This design was run with modified .lib files in place of the original ASAP7 PDK's. Gate delays, capacitances and power were changed (see the excerpt below), so these are not the results of the original ASAP7. The PDK's .lef, .gds and wire RC files are unchanged.

**config.mk**
```make
export PLATFORM = asap7
export DESIGN_NAME = mult_arbiter
export DESIGN_NICKNAME = d
export VERILOG_FILES = /design/src/rtl/mult_arb_pkg.sv /design/src/rtl/arbitro_rr2.sv /design/src/rtl/mult_arbiter.sv
export SDC_FILE = /design/constraint.sdc
export NUM_CORES = 1
export LEC_CHECK = 0
export BC_NLDM_LIB_FILES = /design/modified/asap7sc7p5t_AO_RVT_FF_nldm_211120.lib /design/modified/asap7sc7p5t_INVBUF_RVT_FF_nldm_220122.lib /design/modified/asap7sc7p5t_OA_RVT_FF_nldm_211120.lib /design/modified/asap7sc7p5t_SIMPLE_RVT_FF_nldm_211120.lib /design/modified/asap7sc7p5t_SEQ_RVT_FF_nldm_220123.lib
export BUFFER_PORTS_ARGS = -buffer_cell BUFx3_ASAP7_75t_R
export CORE_MARGIN = 2.5
export CORE_UTILIZATION = 51
export CORNER = BC
export DETAILED_ROUTE_END_ITERATION = 16
export PLACE_DENSITY = 0.84
export SLEW_MARGIN = 25
export SYNTH_ARGS = -nofsm -noshare
export SYNTH_HDL_FRONTEND = slang
export SYNTH_SLANG_ARGS = --single-unit
```
**constraint.sdc**
```tcl
# times in ps, capacitances in fF
create_clock -name clock -period 460 [get_ports clock]
set_input_delay 0 -clock clock [delete_from_list [all_inputs] [get_ports clock]]
set_output_delay 0 -clock clock [all_outputs]
set_load 3 [all_outputs]
```
**src/rtl/mult_arb_pkg.sv**
```systemverilog
// mult_arb_pkg: FSM state encoding and operand width shared by mult_arbiter and its sub-blocks
package mult_arb_pkg;
  localparam int OP_W = 8;
  typedef enum logic [1:0] {IDLE = 2'b00, LOAD = 2'b01, RUN = 2'b10, DONE = 2'b11} state_t;
endpackage

```
**src/rtl/arbitro_rr2.sv**
```systemverilog
// arbitro_rr2: two-way round-robin arbiter producing a one-hot grant
//   req0/req1 : requests
//   last      : last served requester (1 = requester 1), favoured against on a tie
//   en        : grant enable; no grant is issued while low
//   gnt       : one-hot grant {gnt1, gnt0}
module arbitro_rr2 (
  input  logic       req0,
  input  logic       req1,
  input  logic       last,
  input  logic       en,
  output logic [1:0] gnt
);
  always_comb gnt = !en ? 2'b00 : (req0 && req1) ? (last ? 2'b01 : 2'b10) : {req1, req0};
endmodule

```
**src/rtl/mult_arbiter.sv**
```systemverilog
// mult_arbiter: round-robin arbiter sharing one external 8x8 saturating multiplier between two requesters
//   clock, reset (sync, active-low)
//   req0/req1, a0/b0/a1/b1  : requests and operands
//   gnt0/gnt1, done0/done1  : grant (LOAD..DONE) and one-cycle completion pulse
//   result, ovf             : captured product and overflow of the last completed operation
//   mul_a/mul_b/mul_start/mul_reset, mul_resultado/mul_overflow/mul_pronto : multiplier link
//   MULT_ARBITER_SWAP_EN    : when defined, the smaller operand goes to mul_b to shorten the run
module mult_arbiter
  import mult_arb_pkg::*;
(
  input  logic            clock,
  input  logic            reset,
  input  logic            req0,
  input  logic            req1,
  input  logic [OP_W-1:0] a0,
  input  logic [OP_W-1:0] b0,
  input  logic [OP_W-1:0] a1,
  input  logic [OP_W-1:0] b1,
  output logic            gnt0,
  output logic            gnt1,
  output logic            done0,
  output logic            done1,
  output logic [OP_W-1:0] result,
  output logic            ovf,
  output logic [OP_W-1:0] mul_a,
  output logic [OP_W-1:0] mul_b,
  output logic            mul_start,
  output logic            mul_reset,
  input  logic [OP_W-1:0] mul_resultado,
  input  logic            mul_overflow,
  input  logic            mul_pronto
);
  state_t state, state_nx;
  logic [1:0] gnt;
  logic sel;
  logic [OP_W-1:0] a_sel, b_sel, a_ld, b_ld;
  arbitro_rr2 u_rr (.req0(req0), .req1(req1), .last(sel), .en(state == IDLE), .gnt(gnt));
  assign a_sel = gnt[1] ? a1 : a0;
  assign b_sel = gnt[1] ? b1 : b0;
`ifdef MULT_ARBITER_SWAP_EN
  // run length follows mul_b, so feed it the smaller operand
  assign a_ld = (a_sel < b_sel) ? b_sel : a_sel;
  assign b_ld = (a_sel < b_sel) ? a_sel : b_sel;
`else
  assign a_ld = a_sel;
  assign b_ld = b_sel;
`endif
  always_ff @(posedge clock) state <= !reset ? IDLE : state_nx;
  always_comb begin
    state_nx  = state;
    if (state == IDLE && |gnt) state_nx = LOAD;
    if (state == LOAD) state_nx = RUN;
    if (state == RUN && mul_pronto) state_nx = DONE;
    if (state == DONE) state_nx = IDLE;
    gnt0      = state != IDLE && !sel;
    gnt1      = state != IDLE && sel;
    done0     = state == DONE && !sel;
    done1     = state == DONE && sel;
    mul_start = state == LOAD;
  end
  // sel doubles as the round-robin pointer: reset to 1 so requester 0 wins the first tie
  always_ff @(posedge clock) begin
    mul_reset <= !reset;
    if (!reset) begin
      sel    <= 1'b1;
      mul_a  <= '0;
      mul_b  <= '0;
      result <= '0;
      ovf    <= 1'b0;
    end else begin
      if (|gnt) begin
        sel   <= gnt[1];
        mul_a <= a_ld;
        mul_b <= b_ld;
      end
      if (state == RUN && mul_pronto) begin
        result <= mul_resultado;
        ovf    <= mul_overflow;
      end
    end
  end
endmodule

```
**asap7_excerpts/config.mk**
```make
# Some lines of asap7/config.mk
# A value set with ?= is a default, which the design's own settings replace.
export DONT_USE_CELLS          = *x1p*_ASAP7* *xp*_ASAP7*
export DONT_USE_CELLS          += SDF* ICG*
export MIN_ROUTING_LAYER       ?= M2
export MIN_CLK_ROUTING_LAYER   ?= M4
export MAX_ROUTING_LAYER       ?= M7
```
**asap7_excerpts/tech.lef**
```lef
# Some lines of asap7/lef/asap7_tech_1x_201209.lef
LAYER M1
  TYPE ROUTING ;
  DIRECTION VERTICAL ;
  PITCH 0.036 ;
  WIDTH 0.018 ;
END M1
LAYER M2
  TYPE ROUTING ;
  DIRECTION HORIZONTAL ;
  WIDTH 0.018 ;
  PITCH 0.045 0.036 ;
END M2
LAYER M3
  TYPE ROUTING ;
  DIRECTION VERTICAL ;
  PITCH 0.036 ;
  WIDTH 0.018 ;
END M3
LAYER M4
  TYPE ROUTING ;
  DIRECTION HORIZONTAL ;
  PITCH 0.048 ;
  WIDTH 0.024 ;
END M4
LAYER M5
  TYPE ROUTING ;
  DIRECTION VERTICAL ;
  PITCH 0.048 ;
  WIDTH 0.024 ;
END M5
LAYER M6
  TYPE ROUTING ;
  DIRECTION HORIZONTAL ;
  PITCH 0.064 ;
  WIDTH 0.032 ;
END M6
LAYER M7
  TYPE ROUTING ;
  DIRECTION VERTICAL ;
  PITCH 0.064 ;
  WIDTH 0.032 ;
  TYPE ROUTING ;
  DIRECTION VERTICAL ;
END M7
# Some lines of asap7/lef/asap7sc7p5t_28_R_1x_220121a.lef
SITE asap7sc7p5t
  CLASS CORE ;
  SIZE 0.054 BY 0.270 ;
END asap7sc7p5t
```
**asap7_excerpts/setRC.tcl**
```tcl
# Some lines of asap7/setRC.tcl
# Resistance in kohm and capacitance in fF, per um of wire. Final timing uses extracted values instead.
set_layer_rc -layer M2 -resistance 4.62311E-02 -capacitance 1.84542E-01
set_layer_rc -layer M3 -resistance 3.63251E-02 -capacitance 1.53955E-01
set_layer_rc -layer M4 -resistance 2.03083E-02 -capacitance 1.89434E-01
set_layer_rc -layer M5 -resistance 1.93005E-02 -capacitance 1.71593E-01
set_layer_rc -layer M6 -resistance 1.18619E-02 -capacitance 1.76146E-01
set_layer_rc -layer M7 -resistance 1.25311E-02 -capacitance 1.47030E-01
set_wire_rc -signal -resistance 3.23151E-02 -capacitance 1.73323E-01
set_wire_rc -clock -resistance 5.13971E-02 -capacitance 1.44549E-01
```
**asap7_excerpts/modified/cells.lib**
```liberty
/* Modified .lib (not the original ASAP7 values) */
/* Excerpt of the modified library that the flow read. It holds, for a selection of cell families,
   the type with the most instances after synthesis of run 1. Some cells of the worst setup path
   after layout of run 1 are included. Some of that path's arcs have their delay table, with only
   the index points near the path's slews and loads. Where several tables fit an arc's edges, the
   slowest sets its delay; tables that set no delay on this path are left out. The other tables are
   samples, cut to their first index points. Units and nominal conditions, the same in each file,
   are given once. Other cells, attributes and tables are omitted. */
/* /design/modified/asap7sc7p5t_AO_RVT_FF_nldm_211120.lib (modified) */
library (asap7sc7p5t_AO_RVT_FF_nldm_211120) {
  delay_model : table_lookup;
  capacitive_load_unit (1,ff);
  leakage_power_unit : "1pW";
  time_unit : "1ps";
  voltage_unit : "1V";
  nom_voltage : 0.77;
  lu_table_template (delay_template_7x7_x1) {
    variable_1 : input_net_transition;
    variable_2 : total_output_net_capacitance;
  }
  cell (AO21x1_ASAP7_75t_R) {
    area : 0.08748;
    pin (Y) {
      direction : output;
      function : "(A1 * A2) + (B)";
      max_capacitance : 46.08;
      timing () {
        related_pin : "B";
        timing_sense : positive_unate;
        timing_type : combinational;
        when : "(!A1 * A2)";
        cell_fall (delay_template_7x7_x1) {
          index_1 ("20, 40");
          index_2 ("5.76, 11.52, 23.04");
          values ( \
            "31.1317, 44.5267, 71.1549", \
            "34.5734, 48.0512, 74.688" \
          );
        }
      }
    }
    pin (A1) {
      direction : input;
      capacitance : 0.465006;
      rise_capacitance : 0.465006;
      fall_capacitance : 0.458698;
    }
    pin (A2) {
      direction : input;
      capacitance : 0.47563;
      rise_capacitance : 0.47563;
      fall_capacitance : 0.475501;
    }
    pin (B) {
      direction : input;
      capacitance : 0.475847;
      rise_capacitance : 0.470113;
      fall_capacitance : 0.475847;
    }
  }
  cell (AOI211x1_ASAP7_75t_R) {
    area : 0.17496;
    leakage_power () {
      value : 70.1585;
    }
    pin (Y) {
      direction : output;
      function : "(!A1 * !B * !C) + (!A2 * !B * !C)";
      max_capacitance : 46.08;
    }
    pin (A1) {
      direction : input;
      capacitance : 0.686827;
      rise_capacitance : 0.680325;
      fall_capacitance : 0.686827;
    }
    pin (A2) {
      direction : input;
      capacitance : 0.74775;
      rise_capacitance : 0.73589;
      fall_capacitance : 0.74775;
    }
    pin (B) {
      direction : input;
      capacitance : 0.731305;
      rise_capacitance : 0.719071;
      fall_capacitance : 0.731305;
    }
    pin (C) {
      direction : input;
      capacitance : 0.79476;
      rise_capacitance : 0.79476;
      fall_capacitance : 0.793523;
    }
  }
}
/* /design/modified/asap7sc7p5t_INVBUF_RVT_FF_nldm_220122.lib (modified) */
library (asap7sc7p5t_INVBUF_RVT_FF_nldm_211120) {
  lu_table_template (delay_template_7x7_x1) {
    variable_1 : input_net_transition;
    variable_2 : total_output_net_capacitance;
  }
  cell (BUFx10_ASAP7_75t_R) {
    area : 0.20412;
    pin (Y) {
      direction : output;
      function : "A";
      max_capacitance : 368.64;
      timing () {
        related_pin : "A";
        timing_sense : positive_unate;
        timing_type : combinational;
        cell_fall (delay_template_7x7_x1) {
          index_1 ("5, 10, 20, 40");
          index_2 ("5.76, 11.52, 23.04");
          values ( \
            "12.1883, 13.8537, 16.6098", \
            "13.4424, 15.1072, 17.8655", \
            "16.0851, 17.7323, 20.4662", \
            "20.4477, 22.1614, 24.968" \
          );
        }
      }
    }
    pin (A) {
      direction : input;
      capacitance : 1.509;
      rise_capacitance : 1.50721;
      fall_capacitance : 1.509;
    }
  }
  cell (BUFx2_ASAP7_75t_R) {
    area : 0.0729;
    leakage_power () {
      value : 100.895;
    }
    pin (Y) {
      direction : output;
      function : "A";
      max_capacitance : 92.16;
    }
    pin (A) {
      direction : input;
      capacitance : 0.652057;
      rise_capacitance : 0.652057;
      fall_capacitance : 0.651678;
    }
  }
  cell (INVx1_ASAP7_75t_R) {
    area : 0.04374;
    leakage_power () {
      value : 35.5517;
    }
    pin (Y) {
      direction : output;
      function : "!A";
      max_capacitance : 46.08;
      timing () {
        related_pin : "A";
        timing_sense : negative_unate;
        timing_type : combinational;
        cell_rise (delay_template_7x7_x1) {
          index_1 ("5, 10");
          index_2 ("0.72, 1.44, 2.88");
          values ( \
            "4.58177, 6.32393, 9.73535", \
            "5.88563, 7.80744, 11.2035" \
          );
        }
      }
    }
    pin (A) {
      direction : input;
      capacitance : 0.635856;
      rise_capacitance : 0.635821;
      fall_capacitance : 0.635856;
    }
  }
}
/* /design/modified/asap7sc7p5t_OA_RVT_FF_nldm_211120.lib (modified) */
library (asap7sc7p5t_OA_RVT_FF_nldm_211120) {
  lu_table_template (delay_template_7x7_x1) {
    variable_1 : input_net_transition;
    variable_2 : total_output_net_capacitance;
  }
  cell (OA211x2_ASAP7_75t_R) {
    area : 0.11664;
    leakage_power () {
      value : 137.338;
    }
    pin (Y) {
      direction : output;
      function : "(A1 * B * C) + (A2 * B * C)";
      max_capacitance : 92.16;
      timing () {
        related_pin : "A1";
        timing_sense : positive_unate;
        timing_type : combinational;
        cell_rise (delay_template_7x7_x1) {
          index_1 ("5, 10, 20");
          index_2 ("1.44, 2.88, 5.76");
          values ( \
            "18.5846, 21.3538, 25.9273", \
            "19.9476, 22.6248, 27.2203", \
            "22.5716, 25.3139, 29.8921" \
          );
        }
      }
    }
    pin (A1) {
      direction : input;
      capacitance : 0.476226;
      rise_capacitance : 0.472242;
      fall_capacitance : 0.476226;
    }
    pin (A2) {
      direction : input;
      capacitance : 0.501969;
      rise_capacitance : 0.501659;
      fall_capacitance : 0.501969;
    }
    pin (B) {
      direction : input;
      capacitance : 0.384575;
      rise_capacitance : 0.384575;
      fall_capacitance : 0.378656;
    }
    pin (C) {
      direction : input;
      capacitance : 0.39359;
      rise_capacitance : 0.39359;
      fall_capacitance : 0.386445;
    }
  }
}
/* /design/modified/asap7sc7p5t_SIMPLE_RVT_FF_nldm_211120.lib (modified) */
library (asap7sc7p5t_SIMPLE_RVT_FF_nldm_250407) {
  lu_table_template (delay_template_7x7) {
    variable_1 : input_net_transition;
    variable_2 : total_output_net_capacitance;
  }
  power_lut_template (power_template_7x7) {
    variable_1 : input_transition_time;
    variable_2 : total_output_net_capacitance;
  }
  cell (AND4x2_ASAP7_75t_R) {
    area : 0.11664;
    cell_leakage_power : 85.8283;
    leakage_power () {
      value : 85.8283;
    }
    pin (Y) {
      direction : output;
      function : "(A * B * C * D)";
      max_capacitance : 92.16;
      timing () {
        related_pin : "D";
        timing_sense : positive_unate;
        timing_type : combinational;
        cell_rise (delay_template_7x7) {
          index_1 ("10, 20");
          index_2 ("1.44, 2.88");
          values ( \
            "35.2592, 39.5467", \
            "36.6314, 40.9139" \
          );
        }
      }
    }
    pin (A) {
      direction : input;
      capacitance : 0.637143;
      rise_capacitance : 0.636095;
      fall_capacitance : 0.637143;
    }
    pin (B) {
      direction : input;
      capacitance : 0.595233;
      rise_capacitance : 0.595233;
      fall_capacitance : 0.584635;
    }
    pin (C) {
      direction : input;
      capacitance : 0.593026;
      rise_capacitance : 0.593026;
      fall_capacitance : 0.582084;
    }
    pin (D) {
      direction : input;
      capacitance : 0.610225;
      rise_capacitance : 0.610225;
      fall_capacitance : 0.598365;
    }
  }
  cell (NAND2x1_ASAP7_75t_R) {
    area : 0.08748;
    cell_leakage_power : 144.585;
    leakage_power () {
      value : 144.585;
    }
    pin (Y) {
      direction : output;
      function : "(!A) + (!B)";
      max_capacitance : 46.08;
      internal_power () {
        related_pin : "B";
        rise_power (power_template_7x7) {
          index_1 ("5, 10, 20");
          index_2 ("0.72, 1.44");
          values ( \
            "0.209784, 0.229361", \
            "0.191335, 0.208321", \
            "0.184813, 0.194974" \
          );
        }
      }
    }
    pin (A) {
      direction : input;
      capacitance : 0.992662;
      rise_capacitance : 0.992662;
      fall_capacitance : 0.961685;
    }
    pin (B) {
      direction : input;
      capacitance : 0.994106;
      rise_capacitance : 0.992625;
      fall_capacitance : 0.994106;
    }
  }
  cell (NAND2x2_ASAP7_75t_R) {
    area : 0.1458;
    pin (Y) {
      direction : output;
      function : "(!A) + (!B)";
      max_capacitance : 92.16;
      timing () {
        related_pin : "B";
        timing_sense : negative_unate;
        timing_type : combinational;
        cell_fall (delay_template_7x7) {
          index_1 ("20, 40, 80");
          index_2 ("2.88, 5.76");
          values ( \
            "9.50133, 13.1451", \
            "11.6847, 16.5253", \
            "13.9947, 20.4907" \
          );
        }
      }
    }
    pin (A) {
      direction : input;
      capacitance : 1.93116;
      rise_capacitance : 1.93116;
      fall_capacitance : 1.87329;
    }
    pin (B) {
      direction : input;
      capacitance : 2.04402;
      rise_capacitance : 2.04051;
      fall_capacitance : 2.04402;
    }
  }
  cell (NOR2x1_ASAP7_75t_R) {
    area : 0.08748;
    cell_leakage_power : 80.2776;
    leakage_power () {
      value : 80.2776;
    }
    pin (Y) {
      direction : output;
      function : "(!A * !B)";
      max_capacitance : 46.08;
      timing () {
        related_pin : "A";
        timing_sense : negative_unate;
        timing_type : combinational;
        cell_rise (delay_template_7x7) {
          index_1 ("5, 10, 20");
          index_2 ("0.72, 1.44, 2.88");
          values ( \
            "6.79579, 8.68784, 12.3885", \
            "8.01646, 9.9689, 13.688", \
            "9.58907, 11.9169, 16.0495" \
          );
        }
      }
    }
    pin (A) {
      direction : input;
      capacitance : 1.12212;
      rise_capacitance : 1.08433;
      fall_capacitance : 1.12212;
    }
    pin (B) {
      direction : input;
      capacitance : 1.13732;
      rise_capacitance : 1.13732;
      fall_capacitance : 1.1353;
    }
  }
  cell (OR3x1_ASAP7_75t_R) {
    area : 0.08748;
    cell_leakage_power : 141.245;
    leakage_power () {
      value : 141.245;
    }
    pin (Y) {
      direction : output;
      function : "(A) + (B) + (C)";
      max_capacitance : 46.08;
      timing () {
        related_pin : "A";
        timing_sense : positive_unate;
        timing_type : combinational;
        cell_rise (delay_template_7x7) {
          index_1 ("5, 10");
          index_2 ("0.72, 1.44");
          values ( \
            "8.28799, 10.0149", \
            "9.45553, 11.1846" \
          );
        }
      }
      internal_power () {
        related_pin : "C";
        rise_power (power_template_7x7) {
          index_1 ("5, 10");
          index_2 ("0.72, 1.44");
          values ( \
            "0.232409, 0.240015", \
            "0.226623, 0.232671" \
          );
        }
      }
    }
    pin (A) {
      direction : input;
      capacitance : 0.627547;
      rise_capacitance : 0.627547;
      fall_capacitance : 0.626368;
    }
    pin (B) {
      direction : input;
      capacitance : 0.58866;
      rise_capacitance : 0.577402;
      fall_capacitance : 0.58866;
    }
    pin (C) {
      direction : input;
      capacitance : 0.620417;
      rise_capacitance : 0.607836;
      fall_capacitance : 0.620417;
    }
  }
}
/* /design/modified/asap7sc7p5t_SEQ_RVT_FF_nldm_220123.lib (modified) */
library (asap7sc7p5t_SEQ_RVT_FF_nldm_220123) {
  lu_table_template (delay_template_7x7) {
    variable_1 : input_net_transition;
    variable_2 : total_output_net_capacitance;
  }
  power_lut_template (passive_power_template_7x1) {
    variable_1 : input_transition_time;
  }
  cell (DFFHQNx1_ASAP7_75t_R) {
    area : 0.2916;
    leakage_power () {
      value : 316.466;
    }
    pin (QN) {
      direction : output;
      function : "IQN";
      max_capacitance : 46.08;
      timing () {
        related_pin : "CLK";
        timing_sense : non_unate;
        timing_type : rising_edge;
        cell_rise (delay_template_7x7) {
          index_1 ("10, 20");
          index_2 ("5.76, 11.52");
          values ( \
            "57.466, 74.7152", \
            "60.2519, 77.4855" \
          );
        }
      }
    }
    pin (CLK) {
      direction : input;
      capacitance : 0.563771;
      rise_capacitance : 0.558845;
      fall_capacitance : 0.563771;
      internal_power () {
        when : "(!D * !QN)";
        fall_power (passive_power_template_7x1) {
          index_1 ("5, 10, 20");
          values ( \
            "0.759136, 0.753008, 0.747554" \
          );
        }
      }
    }
    pin (D) {
      direction : input;
      capacitance : 0.671058;
      rise_capacitance : 0.671058;
      fall_capacitance : 0.668796;
    }
    ff (IQN,IQNN) {
      clocked_on : "CLK";
      next_state : "!D";
    }
  }
}
```
# results with the modified .lib
* After elaboration in Yosys (flattened, before gate mapping)
Cells that the tools add are included.
** Word-level totals
- Register bits :: 29
- Input bits :: 46
- Word-level logic and storage cells :: 33
** Operators by class
- Eq/ne operators :: 3
- Muxes and demuxes :: 8
- Bitwise gates (word level) :: 1
- Reduce and logical (&&, ||, !) cells :: 14
** Operator list (count)
- $mux 8 :: 2
- $mux 2 :: 6
- $logic_and 1x1->1 :: 7
- $eq 2x2->1 const B :: 2
- $reduce_or 2->1 :: 2
- $reduce_bool 3->1 :: 1
- $eq 2x1->1 const B :: 1
- $logic_not 1->1 :: 2
- $logic_not 2->1 :: 1
- $reduce_bool 2->1 :: 1
- $not 1->1 :: 1

* Longest topological paths before layout
Gate-level depths: netlist of run 1.
- Depth in word-level cells :: 8
- Depth in mapped cells :: 6

* Modules after synthesis
Synthesis of run 1 repeated with hierarchy kept, for this count alone.
** Second synthesis, totals
- Cell total of the unflattened synthesis :: 173
- Area total of the unflattened synthesis :: 20.849 um2
** By module, submodules not included
- mult_arbiter :: times used 1, cells each 169, area each 20.499 um2, seq. area each 8.456 um2
- arbitro_rr2 :: times used 1, cells each 4, area each 0.350 um2, seq. area each 0.000 um2

* Worst setup path before layout of run 1
Ideal clock, no wire load.
- Kind :: register to register
- Start :: reg state[1]
- End :: reg mul_a[0]
- Library setup time :: 15.9 ps
- Arrival time :: 154.7 ps
- Data required time :: 444.1 ps
- Setup slack :: 289.4 ps
- Stages on the path, launching flop included :: 6
- Path buffers :: 1
- Path through :: DFFHQNx1 > NAND2x2 > AO211x2 > BUFx2 > OR3x1 > AND4x2
** Between the ends
- Word-level cells in the longest chain between the ends :: 3
** RTL lines
- start, declared :: RTL line mult_arbiter.sv:33 : state_t state, state_nx;
- start signal, assigned :: RTL line mult_arbiter.sv:48 : always_ff @(posedge clock) state <= !reset ? IDLE : state_nx;
- $logic_not 2->1 (*) :: RTL line mult_arbiter.sv:37 : arbitro_rr2 u_rr (.req0(req0), .req1(req1), .last(sel), .en(state == IDLE), .gnt(gnt));
- $mux 2 (*) :: RTL line arbitro_rr2.sv:13 : always_comb gnt = !en ? 2'b00 : (req0 && req1) ? (last ? 2'b01 : 2'b10) : {req1, req0};
- $mux 8 / $reduce_or 2->1 (equally long branches) :: RTL line mult_arbiter.sv:38, mult_arbiter.sv:71
- end signal, assigned :: RTL line mult_arbiter.sv:73 : mul_a <= a_ld;
- end, declared :: RTL line mult_arbiter.sv:25 : output logic [OP_W-1:0] mul_a,
Every way passes the cells marked *; elsewhere a longest branch is shown, timed or not.
A chain may end at the register's enable or synchronous reset.

* Worst setup path after layout of run 1
- Start :: reg state[1]
- End :: reg mul_b[6]
** Between the ends
- Word-level cells in the longest chain between the ends :: 3
** RTL lines
- $logic_not 2->1 (*) :: RTL line mult_arbiter.sv:37
- $mux 2 (*) :: RTL line arbitro_rr2.sv:13
- $mux 8 / $reduce_or 2->1 (equally long branches) :: RTL line mult_arbiter.sv:39, mult_arbiter.sv:71
- end signal, assigned :: RTL line mult_arbiter.sv:74 : mul_b <= b_ld;
- end, declared :: RTL line mult_arbiter.sv:26 : output logic [OP_W-1:0] mul_b,
Marks and branches as above.

* The excerpt's cells in the synthesized netlist of run 1
** Instances and area
- INVx1 :: count 34, area 1.487 um2
- DFFHQNx1 :: count 29, area 8.456 um2
- OR3x1 :: count 27, area 2.362 um2
- NAND2x1 :: count 23, area 2.012 um2
- OA211x2 :: count 11, area 1.283 um2
- AND4x2 :: count 8, area 0.933 um2
- BUFx2 :: count 5, area 0.364 um2
- AOI211x1 :: count 3, area 0.525 um2
- NAND2x2 :: count 1, area 0.146 um2
- AO21x1 :: count 1, area 0.087 um2
- NOR2x1 :: count 1, area 0.087 um2
- other types (11) :: count 29, area 3.135 um2
- all cells :: count 172, area 20.879 um2

* Worst setup path after layout of run 1, arc by arc
Extracted parasitics: loads include the wires, and delays are computed at the effective capacitance, not at the whole load.
** Start of the path
- Kind :: register to register
- Clock arrival at the launching flip-flop :: 28.3 ps
** Arc by arc
- DFFHQNx1 :: arc CLK->QN, edges rise->rise, wire delay to the input 0.0 ps, input slew 16.7 ps, load 6.04 fF, arc delay 59.9 ps
- NAND2x2 :: arc B->Y, edges rise->fall, wire delay to the input 0.5 ps, input slew 48.2 ps, load 4.41 fF, arc delay 14.7 ps
- AO21x1 :: arc B->Y, edges fall->fall, wire delay to the input 0.3 ps, input slew 20.9 ps, load 8.89 fF, arc delay 37.9 ps
- BUFx6f :: arc A->Y, edges fall->fall, wire delay to the input 1.4 ps, input slew 49.5 ps, load 14.31 fF, arc delay 20.6 ps
- BUFx10 :: arc A->Y, edges fall->fall, wire delay to the input 1.0 ps, input slew 14.7 ps, load 16.40 fF, arc delay 16.0 ps
- NAND2x1 :: arc B->Y, edges fall->rise, wire delay to the input 3.4 ps, input slew 16.2 ps, load 0.75 fF, arc delay 8.7 ps
- AND4x2 :: arc D->Y, edges rise->rise, wire delay to the input 0.1 ps, input slew 12.0 ps, load 0.97 fF, arc delay 34.1 ps
- BUFx2 :: arc A->Y, edges rise->rise, wire delay to the input 0.1 ps, input slew 13.8 ps, load 0.93 fF, arc delay 11.2 ps
** At the end point
- Arrival time :: 238.4 ps
- Data required time :: 481.1 ps
- Setup slack :: 242.7 ps

# results with the modified .lib
==> results of run 1 <==
==> metrics by stage <==
step	worst slack [ps]	hold WS, ps	cells
6_report	243	2.91	343
5_1_grt	239	0.657	343
4_1_cts	198	2.31	341
3_5_place_dp	205	17.9	281
3_3_place_gp	206	17.7	281
2_1_floorplan	289	-4.81	172
==> cells by family (layout without fill, tap and decap cells) <==
logic type / Yosys count / count (layout)
buffers and inverters: 46 / 173
AND/OR/NAND/NOR: 78 / 78
flip-flops: 29 / 29
AO/OA/AOI/OAI: 19 / 19
==> layout by cell type, fill, tap and decap left out, types with 2 or more instances in the layout <==
cell type | Yosys | routed
AND4x1 | 6 | 6
BUFx2 | 5 | 57
AND4x2 | 8 | 8
AND2x2 | 5 | 5
AOI211x1 | 3 | 3
OR3x1 | 27 | 27
DFFHQNx1 | 29 | 29
INVx3 | 0 | 2
NAND2x1 | 23 | 23
OR3x2 | 4 | 4
OA211x2 | 11 | 11
AND3x1 | 3 | 3
INVx1 | 34 | 35
AO221x1 | 2 | 2
BUFx3 | 2 | 76
==> state kept, by name, summed over array words and instances (netlist names) <==
signal and count:
ovf 1, state 2, mul_a 8, mul_b 8
sel 1, result 8, mul_reset 1
==> final timing paths <==
path                 from       end  slack (ps)  cells after the start
max              state[1]  mul_b[6]         243                      7
min          mul_overflow       ovf           3                      4
max reg2reg      state[1]  mul_b[6]         243                      7
min reg2reg           ovf       ovf          57                      2
==> area by class of cell <==
class,count,area [um2],area share (%)
timing repair buffer,130,10.8,33.3
multi-input combinational,97,9.78,30.2
sequential,29,8.46,26.1
inverter,35,1.57,4.85
tap,44,1.28,3.96
clock buffer,5,0.365,1.12
clock inverter,3,0.190,0.584
==> critical path, stage by stage, from the launching register on <==
cell and delay [ps]:
DFFHQNx1 60, NAND2x2 15, AO21x1 38, BUFx6f 21, BUFx10 16, NAND2x1 9
AND4x2 34, BUFx2 11
==> cell usage after synthesis (all sizes together) <==
cell | count | share of area (%)
NAND2 | 24 | 10
INV | 35 | 7.5
AOI211 | 3 | 2.5
OR3 | 31 | 13
AO211 | 1 | 1.1
BUF | 11 | 5.1
AND3 | 3 | 1.3
NOR2 | 1 | 0.42
AND4 | 14 | 7.4
AND2 | 5 | 2.1
DFFHQN | 29 | 41
AO21 | 1 | 0.42
AO221 | 2 | 1.4
OA21 | 1 | 0.49
OA211 | 11 | 6.1
==> timing repair <==
action,4_1_cts,5_1_grt
endpoints found under the hold margin,28,0
setup endpoints to repair,0,0
setup buffers,0,0
hold buffers,52,0
==> routing by layer <==
layer  part of all wire, %  GRT usage (%)
M2                      32           11.7
M3                      42           10.1
M4                      14           3.97
M5                      11           4.28
M6                       0              0
M7                       0              0
==> power groups by stage <==
stage                     clock, mW  sequential [mW]  combinational (mW)
final                        0.0490            0.132               0.124
after global routing         0.0537            0.133               0.130
after CTS                    0.0498            0.132               0.124
after detailed placement          0            0.136               0.110
after global placement            0            0.136               0.110
after floorplan                   0            0.135              0.0809
==> impl_results.md, run 1 <==
- Via count: 1983
- Comb power frac: 40.6%
- Final ANT Viol Nets: 0
- Final GP Congestion: 0.521
- Clock Sinks: 29
- Depth of the CTS H-tree: 2
- Share of cells above drive strength 1: 56.5%
- Net count, final: 344
- Core ar.: 37.5 um2
- Antenna Cells: 0
- Max Root-Sink Buffers: 2
- Port Buffers: 76
- M3 wire len: 266 um
- Pin count of the biggest net entering global routing: 44
- Fin. Hold Viols: 0
- 1st-iter DRT viols: 53
- Crit path DAT: 238 ps
- Distinct cells, synth: 22
- Area delta synth->final: 55.4%
- Total I/O pin count: 77
- Clock transition at path regs: 17 ps
- Die W: 11.4 um
- Pint: 0.196 mW
- Vias in the first global route: 1947
- WS Path Type: reg -> reg
- Detailed placement HPWL: 445 um
- Placed Instance Area: 27.7 um2
- Synthesized area: 20.9 um2
- Grt ovf: 0
- Register area share after synthesis: 40.5%
- Die H: 11.4 um
- Flops & latches, synth: 29
- Row Count: 22
- Clk pwr share: 16.0%
- Max cap viols: 0
- DIE AREA: 130 um2
- Leak: 31.9 nW
- Total Wirelength: 627 um
- Startpoint Class: flop
- Avg Vias per Cell: 5.78
- Final period util: 47.3%
- Avg Cell Area, Syn: 0.121 um2
- Routed wire per std cell: 1.83 um
- Max transition margin: 61.6%
- WP data required: 481 ps
- Hold Crit Class: in -> reg
- FILL cells: 180
- Setup_tns: 0 ps
- DRT M2 WL: 203 um
- Sequential share of power: 43.3%
- Yosys Warn Count: 1
- Core Util, Final: 86.4%
- DRC violations left: 0
- RSZ-0062 raised after global routing: false
- Max-slew violations: 0
- Sw Share: 35.8%
- DRT Pass-1 Iters: 4
- Design area: 32.4 um2
- Power Dens Cells: 9420 mW/mm2
- Final Skew: 1.90 ps
- Fmax: 4.60 GHz
- Root Driver: BUFx2
- Final setup viols: 0
- Total GRT Usage: 6.05%
- Compound-Gate Fraction of Synth Area: 12.1%
- Post-Syn Instances: 172
- Critical-path maximum fanout: 19
- M4 wire length: 89 um
- Net Sw Power: 0.109 mW
- Outcome: finished, final reports clean
- Simple-gate share of the synthesized area: 34.8%
- Worst slew pin tran: 123 ps
- Syn Nets: 218
- Largest family of logic cells by synthesized area: simple AND/OR/NAND/NOR gates
- TritonCTS Buffers: 5
- Worst-skew pair later-pin latency: 28 ps
- Adder-cell share of the synthesized area: 0%
- Global-route wire length before repair: 966 um
- Post-cts repair resize count: 0
- Starting Density: 55.6%
- Post-synthesis xor/xnor area fraction: 0%
- Overall power: 0.306 mW
- TritonCTS clock tree: built
- Crit end category: flop
- Fin crit period: 217 ps
- VDD IR max: 0.00306 V
Note: power is estimated with default switching activity, not from simulation.
==> inputs of run 2 (changes only) <==
--- a/config.mk
+++ b/config.mk
@@ -5,13 +5,14 @@
 export SDC_FILE = /design/constraint.sdc
 export NUM_CORES = 1
 export LEC_CHECK = 0
+export ABC_AREA = 1
 export BC_NLDM_LIB_FILES = /design/modified/asap7sc7p5t_AO_RVT_FF_nldm_211120.lib /design/modified/asap7sc7p5t_INVBUF_RVT_FF_nldm_220122.lib /design/modified/asap7sc7p5t_OA_RVT_FF_nldm_211120.lib /design/modified/asap7sc7p5t_SIMPLE_RVT_FF_nldm_211120.lib /design/modified/asap7sc7p5t_SEQ_RVT_FF_nldm_220123.lib
 export BUFFER_PORTS_ARGS = -buffer_cell BUFx3_ASAP7_75t_R
 export CORE_MARGIN = 2.5
-export CORE_UTILIZATION = 51
+export CORE_UTILIZATION = 45
 export CORNER = BC
 export DETAILED_ROUTE_END_ITERATION = 16
-export PLACE_DENSITY = 0.84
+export PLACE_DENSITY = 0.76
 export SLEW_MARGIN = 25
 export SYNTH_ARGS = -nofsm -noshare
 export SYNTH_HDL_FRONTEND = slang
==> constraint.sdc (replaced) <==
# times in ps, capacitances in fF
create_clock -name clock -period 180 [get_ports clock]
set_input_delay 0 -clock clock [delete_from_list [all_inputs] [get_ports clock]]
set_output_delay 0 -clock clock [all_outputs]
set_load 3 [all_outputs]
# results with the modified .lib
==> run 2 against run 1 <==
- power grew to 2.9 times the previous value
- hold slack improved by 2.8 ps
- combinational power increased to 3.2 times the previous value
- die area grew 19%
- flip-flop and latch count is the same
- critical path depth grew 2
- register-to-register slack lost 240 ps
- final cell count up 31%
- worst setup slack got worse by 240 ps
- global-route usage shrank 0.22 points
- largest cell class unchanged
==> impl_results.md, run 2 <==
- 1st-iter DRT viols: 115 (+120%)
- Most numerous cell in the Yosys netlist: INVx1
- Worst-skew pair later-pin latency: 29 ps (about the same)
- Most area-consuming cells after synthesis: DFFHQNx1 34%, NAND2x1 12%, INVx1 11%
- Critical-path maximum fanout: 11 (-8)
- Setup crit end: mul_a[7]
- Commonest cells after routing, fill and taps aside: 100 x BUFx2, 84 x BUFx3, 62 x INVx1, 33 x NAND2x1, 28 x DFFHQNx1
- Worst Setup SP: state[0]
- Setup_tns: 0 ps (unchanged)
- Detailed placement HPWL: 501 um (+13%)
- Final Skew: 2.03 ps (+0.134 ps)
- Avg Cell Area, Syn: 0.115 um2 (-5.0%)
- Final GP Congestion: 0.520 (-0.33%)
- Depth of the CTS H-tree: 2 (unchanged)
- Fin. Hold Viols: 0 (unchanged)
- Root Driver: BUFx2
- Worst slew pin tran: 99.3 ps (-23.4 ps)
- Global-route wire length before repair: 1140 um (+18%)
- TritonCTS Buffers: 5 (unchanged)
- Post-Syn Instances: 216 (+26%)
- Row Count: 26 (+18%)
- Overall power: 0.883 mW (+190%)
- Fmax: 5.80 GHz (+26%)
- Via count: 2352 (+19%)
- Placed insts: 342 (+22%)
- DIE AREA: 155 um2 (+19%)
- Crit end category: flop
- DRC violations left: 0 (unchanged)
- Routed wire per std cell: 1.60 um (-13%)
- Power Dens Cells: 21600 mW/mm2 (+130%)
- Total I/O pin count: 77 (unchanged)
- Worst hold slack: 5.68 ps (+2.78 ps)
- Synthesized area: 24.9 um2 (+19%)
- Starting Density: 48.0% (-7.7 points)
- Synth top area share: 33.9% (-6.6 points)
- Post-synth ARST share: 0% (unchanged)
- Register area share after synthesis: 33.9% (-6.6 points)
- VDD IR max: 0.00580 V (+90%)
- Main flop type after synthesis: DFFHQNx1
- Final Non-Filler Cells: 448 (+31%)
- Final ANT Viol Nets: 0 (unchanged)
- Total GRT Usage: 5.83% (-0.22 points)
- WP data required: 207 ps (-274 ps)
- GR Util M3: 11.1% (+0.96 points)
- Max-slew violations: 0 (unchanged)
- Max Root-Sink Buffers: 2 (unchanged)
- Leak: 38.0 nW (+19%)
- Pin count of the biggest net entering global routing: 20 (-55%)
- Core ar.: 51.9 um2 (+38%)
- Most used routing layer: M2
- Core Util, Final: 78.6% (-7.8 points)
- M4 Track Usage GR: 3.27% (-0.69 points)
- Final period util: 95.8% (+49 points)
- Area delta synth->final: 63.9%
- TritonCTS clock tree: built
- Hold Path Depth: 6 (+2)
- Total Wirelength: 715 um (+14%)
- Syn Nets: 262 (+20%)
- M2 Usage GRT: 11.3% (-0.36 points)
- Port Buffers: 76 (unchanged)
- Worst R2R End: mul_a[7]
- Net count, final: 441 (+28%)
- Max transition margin: 69.0% (+7.3 points)
- Antenna Cells: 0 (unchanged)
- Final setup viols: 0 (unchanged)
- RSZ-0062 raised after global routing: false
- Fin crit period: 172 ps (-44.9 ps)
- Die W: 12.4 um (+9.2%)
- Outcome: finished, final reports clean
- WS Path Type: reg -> reg
- Clock Sinks: 29 (unchanged)
- Biggest registers after layout: mul_a: 8 flops, mul_b: 8 flops, result: 8 flops
- Synth area leader: DFFHQNx1
- DRT Pass-1 Iters: 2 (-2)
- Hold Crit Class: in -> reg
- Avg Vias per Cell: 5.25 (-9.2%)
- Distinct cells, synth: 18 (-18%)
- Flops & latches, synth: 29 (unchanged)
- Max cap viols: 0 (unchanged)
- Startpoint Class: flop
- Flop2flop setup slack: 8 ps (-235 ps)
- Die H: 12.4 um (+9.2%)
- Crit path DAT: 200 ps (-39 ps)
- Vias in the first global route: 2413 (+24%)
- Commonest cells post-synth: 62 x INVx1, 33 x NAND2x1, 29 x DFFHQNx1, 20 x OA21x2, 18 x AOI21x1
- RR Startpoint: state[0]
- Share of cells above drive strength 1: 54.5% (-2.0 points)
- Clock transition at path regs: 19 ps (+2 ps)
- Commonest non-fill, non-tap cell in the layout: BUFx2
- Reg2Reg Depth: 9 (+2)
- Yosys Warn Count: 1 (unchanged)
- Grt ovf: 0 (unchanged)
-- run 2: cell count changes after synthesis, sizes merged, moves of 5 or more --
cell   before  now
OR3        31    0
INV        35   64
OA21        1   20
AOI21       0   18
OAI21       0   17
AND4       14    0
NAND3       0   14
NAND2      24   36
OA211      11    0
AND2        5    0
NOR2        1    6
-- run 2: cell families after synthesis --
family,Yosys count,synth area share [%]
and+or+nand+nor,57,24.8
buffers and inverters,73,15.6
AOI/OAI and AO/OA,57,25.7
DFF,29,33.9
-- run 2: what timing repair did --
item                                    in CTS  in global routing
setup buffers                                0                  3
resized for setup                            0                  1
hold endpoints to repair                    27                  0
endpoints found under the setup margin       0                  7
hold buffers                                95                  0
-- run 2: through the flow --
step                      setup WS, ps  instance area, um2
after floorplan                   21.6                24.9
after global placement            18.3                32.7
after detailed placement          17.0                32.7
after CTS                         4.96                40.4
after global routing              3.28                40.8
final                             7.55                40.8
-- run 2: worst min-delay path by stage --
| stage | from | endpoint | slack [ps] |
|---|---|---|---|
| 3_5_place_dp | a1[5] | mul_a[5] | 11 |
| 4_1_cts | a0[5] | mul_a[5] | 4 |
| 6_report | a0[6] | mul_a[6] | 6 |
| 3_3_place_gp | a1[5] | mul_a[5] | 10 |
| 5_1_grt | a0[6] | mul_a[6] | 6 |
| 2_1_floorplan | a1[5] | mul_a[5] | 1 |
-- run 2: where the power goes --
part | internal (mW) | total, mW | switching [mW]
Combinational | 0.170 | 0.393 | 0.223
Sequential | 0.306 | 0.320 | 0.0138
Clock | 0.0679 | 0.170 | 0.102
-- run 2: area by class of cell --
cell class,instances,area (um2)
clock buffers,6,0.685
fillers,228,11.1
clock inverters,2,0.146
multi-input cells,114,12.6
inverters,64,2.87
flip-flops and latches,29,8.47
well taps,52,1.52
repair buffers,181,14.6
-- run 2: worst max-delay path, cell delays in order, from the launching register on --
cell	delay (ps)
DFFHQNx1	52
NAND2x2	16
INVx3	15
NAND2x2	13
BUFx3	18
OAI21x1	11
NAND2x1	8
BUFx2	11
AOI21x1	7
BUFx2	14
-- run 2: metal layers --
| layer | wire length, um | up-vias |
|---|---|---|
| M4 | 91 | 38 |
| M5 | 60 | 0 |
| M2 | 247 | 1173 |
| M6 | 0 | 0 |
| M1 | - | 1005 |
| M7 | 0 | - |
| M3 | 315 | 136 |
==> inputs of run 3 (changes only) <==
==> constraint.sdc (replaced) <==
# times in ps, capacitances in fF
create_clock -name clock -period 180 [get_ports clock]
set_input_delay 18 -clock clock [delete_from_list [all_inputs] [get_ports clock]]
set_output_delay 18 -clock clock [all_outputs]
set_load 3 [all_outputs]
# results with the modified .lib
==> run 3 against run 2 <==
- sequential power about the same
- fmax up 0.25%
- non-clock buffer count down 97
- largest cell class is now multi-input combinational cells
- largest power group is now registers
==> impl_results.md, run 3 (synthesis results as in run 2) <==
- Max transition margin: 68.7% (-0.24 points)
- VDD IR max: 0.00521 V (-10%)
- Depth of the CTS H-tree: 2 (unchanged)
- Critical-path top delay cell: DFFHQNx1
- Antenna Cells: 0 (unchanged)
- Commonest non-fill, non-tap cell in the layout: BUFx3
- TritonCTS Buffers: 5 (unchanged)
- Grt ovf: 0 (unchanged)
- Hold Crit Class: in -> reg
- M4 Track Usage GR: 3.46% (+0.18 points)
- Detailed placement HPWL: 501 um (unchanged)
- Final period util: 95.6% (-0.23 points)
- GR Util M3: 7.74% (-3.4 points)
- Core Util, Final: 64.7% (-14 points)
- Final GP Congestion: 0.520 (unchanged)
- 1st-iter DRT viols: 55 (-52%)
- Via count: 1881 (-20%)
- Avg Vias per Cell: 5.36 (+2.1%)
- Commonest cells after routing, fill and taps aside: 82 x BUFx3, 62 x INVx1, 33 x NAND2x1, 29 x DFFHQNx1, 20 x OA21x2
- Final setup viols: 0 (unchanged)
- Worst-skew pair later-pin latency: 29 ps (about the same)
- Crit end category: flop
- WP data required: 205 ps (-2 ps)
- DRT Pass-1 Iters: 2 (unchanged)
- Total I/O pin count: 77 (unchanged)
- Worst slew pin tran: 100 ps (+0.780 ps)
- Outcome: finished, final reports clean
- Fin crit period: 172 ps (-0.422 ps)
- Total Wirelength: 591 um (-17%)
- Power Dens Cells: 23900 mW/mm2 (+10%)
- Share of cells above drive strength 1: 39.5% (-15 points)
- Net count, final: 344 (-22%)
- Pin count of the biggest net entering global routing: 20 (unchanged)
- Final Skew: 1.98 ps (-0.0546 ps)
- Top cell by count, worst path: NAND2x2
- Startpoint Class: flop
- Die H: 12.4 um (unchanged)
- Max cap viols: 0 (unchanged)
- Critical-path maximum fanout: 19 (+8)
- Die W: 12.4 um (unchanged)
- Crit path DAT: 197 ps (-2 ps)
- DRC violations left: 0 (unchanged)
- Max-slew violations: 0 (unchanged)
- RSZ-0062 raised after global routing: false
- Core ar.: 51.9 um2 (unchanged)
- DIE AREA: 155 um2 (unchanged)
- Fmax: 5.81 GHz (+0.25%)
- Clock transition at path regs: 20 ps (about the same)
- Global-route wire length before repair: 917 um (-19%)
- Row Count: 26 (unchanged)
- Biggest registers after layout: mul_a: 8 flops, mul_b: 8 flops, result: 8 flops
- Worst-path cell chain: NAND2x2 > INVx3 > NAND2x2 > OAI21x1 > NAND2x1 > AOI21x1
- CP max stage delay: 52 ps (about the same)
- Starting Density: 48.0% (unchanged)
- Clock Sinks: 29 (unchanged)
- Root Driver: BUFx2
- Vias in the first global route: 1865 (-23%)
- Area delta synth->final: 34.8%
- Max Root-Sink Buffers: 2 (unchanged)
- Most used routing layer: M2
- Leak: 32.3 nW (-15%)
- M3 wire len: 221 um (-30%)
- Port Buffers: 76 (unchanged)
- WS Path Type: reg -> reg
- FILL cells: 293 (+29%)
- TritonCTS clock tree: built
- Total GRT Usage: 4.76% (-1.1 points)
- M2 Usage GRT: 9.54% (-1.8 points)
- Final ANT Viol Nets: 0 (unchanged)
- DRT M2 WL: 218 um (-12%)
- M4 wire length: 90 um (-1.1%)
- Fin. Hold Viols: 0 (unchanged)
- Routed wire per std cell: 1.68 um (+5.5%)
- Setup_tns: 0 ps (unchanged)
[run 3: cell types whose count changed in the layout (fill, tap and decap cells not counted)]
cell      previous run  this run
BUFx6f               2         0
DFFHQNx1            28        29
BUFx3               84        82
DFFHQNx2             1         0
BUFx2              100         7
[run 3: layer usage]
metal | up-vias | share of wire [%]
M4 | 36 | 15
M1 | 811 | -
M2 | 909 | 37
M3 | 125 | 37
M7 | - | 0
M6 | 0 | 0
M5 | 0 | 10
[run 3: worst max-delay path, delay by kind of cell (launching register included)]
kind | cells | cell delay, ps
and+or+nand+nor | 3 | 68
DFF | 1 | 52
buffers and inverters | 1 | 22
AOI/OAI and AO/OA | 2 | 20
[run 3: power by group]
part           internal (mW)  total [mW]  leakage, nW  switching [mW]
clock network         0.0679       0.169        0.737           0.102
logic                  0.118       0.313         21.8           0.195
registers              0.306       0.319         9.80          0.0137
[run 3: metrics by stage]
step | setup WS [ps] | hold WS (ps) | power [mW] | cells | area [um2]
2_1_floorplan | 21.6 | 19.0 | 0.565 | 216 | 24.9
3_3_place_gp | 18.3 | 28.4 | 0.646 | 342 | 32.7
3_5_place_dp | 17.0 | 28.5 | 0.649 | 342 | 32.7
4_1_cts | 3.95 | 0.0340 | 0.813 | 352 | 33.7
5_1_grt | 1.45 | 0.438 | 0.833 | 351 | 33.6
6_report | 7.98 | 0.844 | 0.802 | 351 | 33.6
[run 3: layout make-up]
class	instances	area (um2)	share of cell area, %
clock buffer	6	0.685	2.04
clock inverter	2	0.146	0.434
inverter	64	2.87	8.55
timing repair buffer	84	7.32	21.8
tap	52	1.52	4.52
sequential	29	8.46	25.2
multi-input combinational	114	12.6	37.5
[run 3: worst paths after layout]
| check | slack, ps | startpoint | endpoint | depth (start not counted) |
|---|---|---|---|---|
| max | 8 | state[0] | mul_a[2] | 6 |
| min | 0.8 | reset | mul_a[5] | 3 |
| max reg2reg | 8 | state[0] | mul_a[2] | 6 |
| min reg2reg | 47 | result[4] | result[4] | 2 |
[run 3: what timing repair did]
| action | CTS | global route |
|---|---|---|
| resized for setup | 0 | 0 |
| hold endpoints to repair | 2 | 0 |
| setup buffers | 0 | 0 |
| hold buffers | 2 | 0 |
| endpoints found under the setup margin | 0 | 1 |
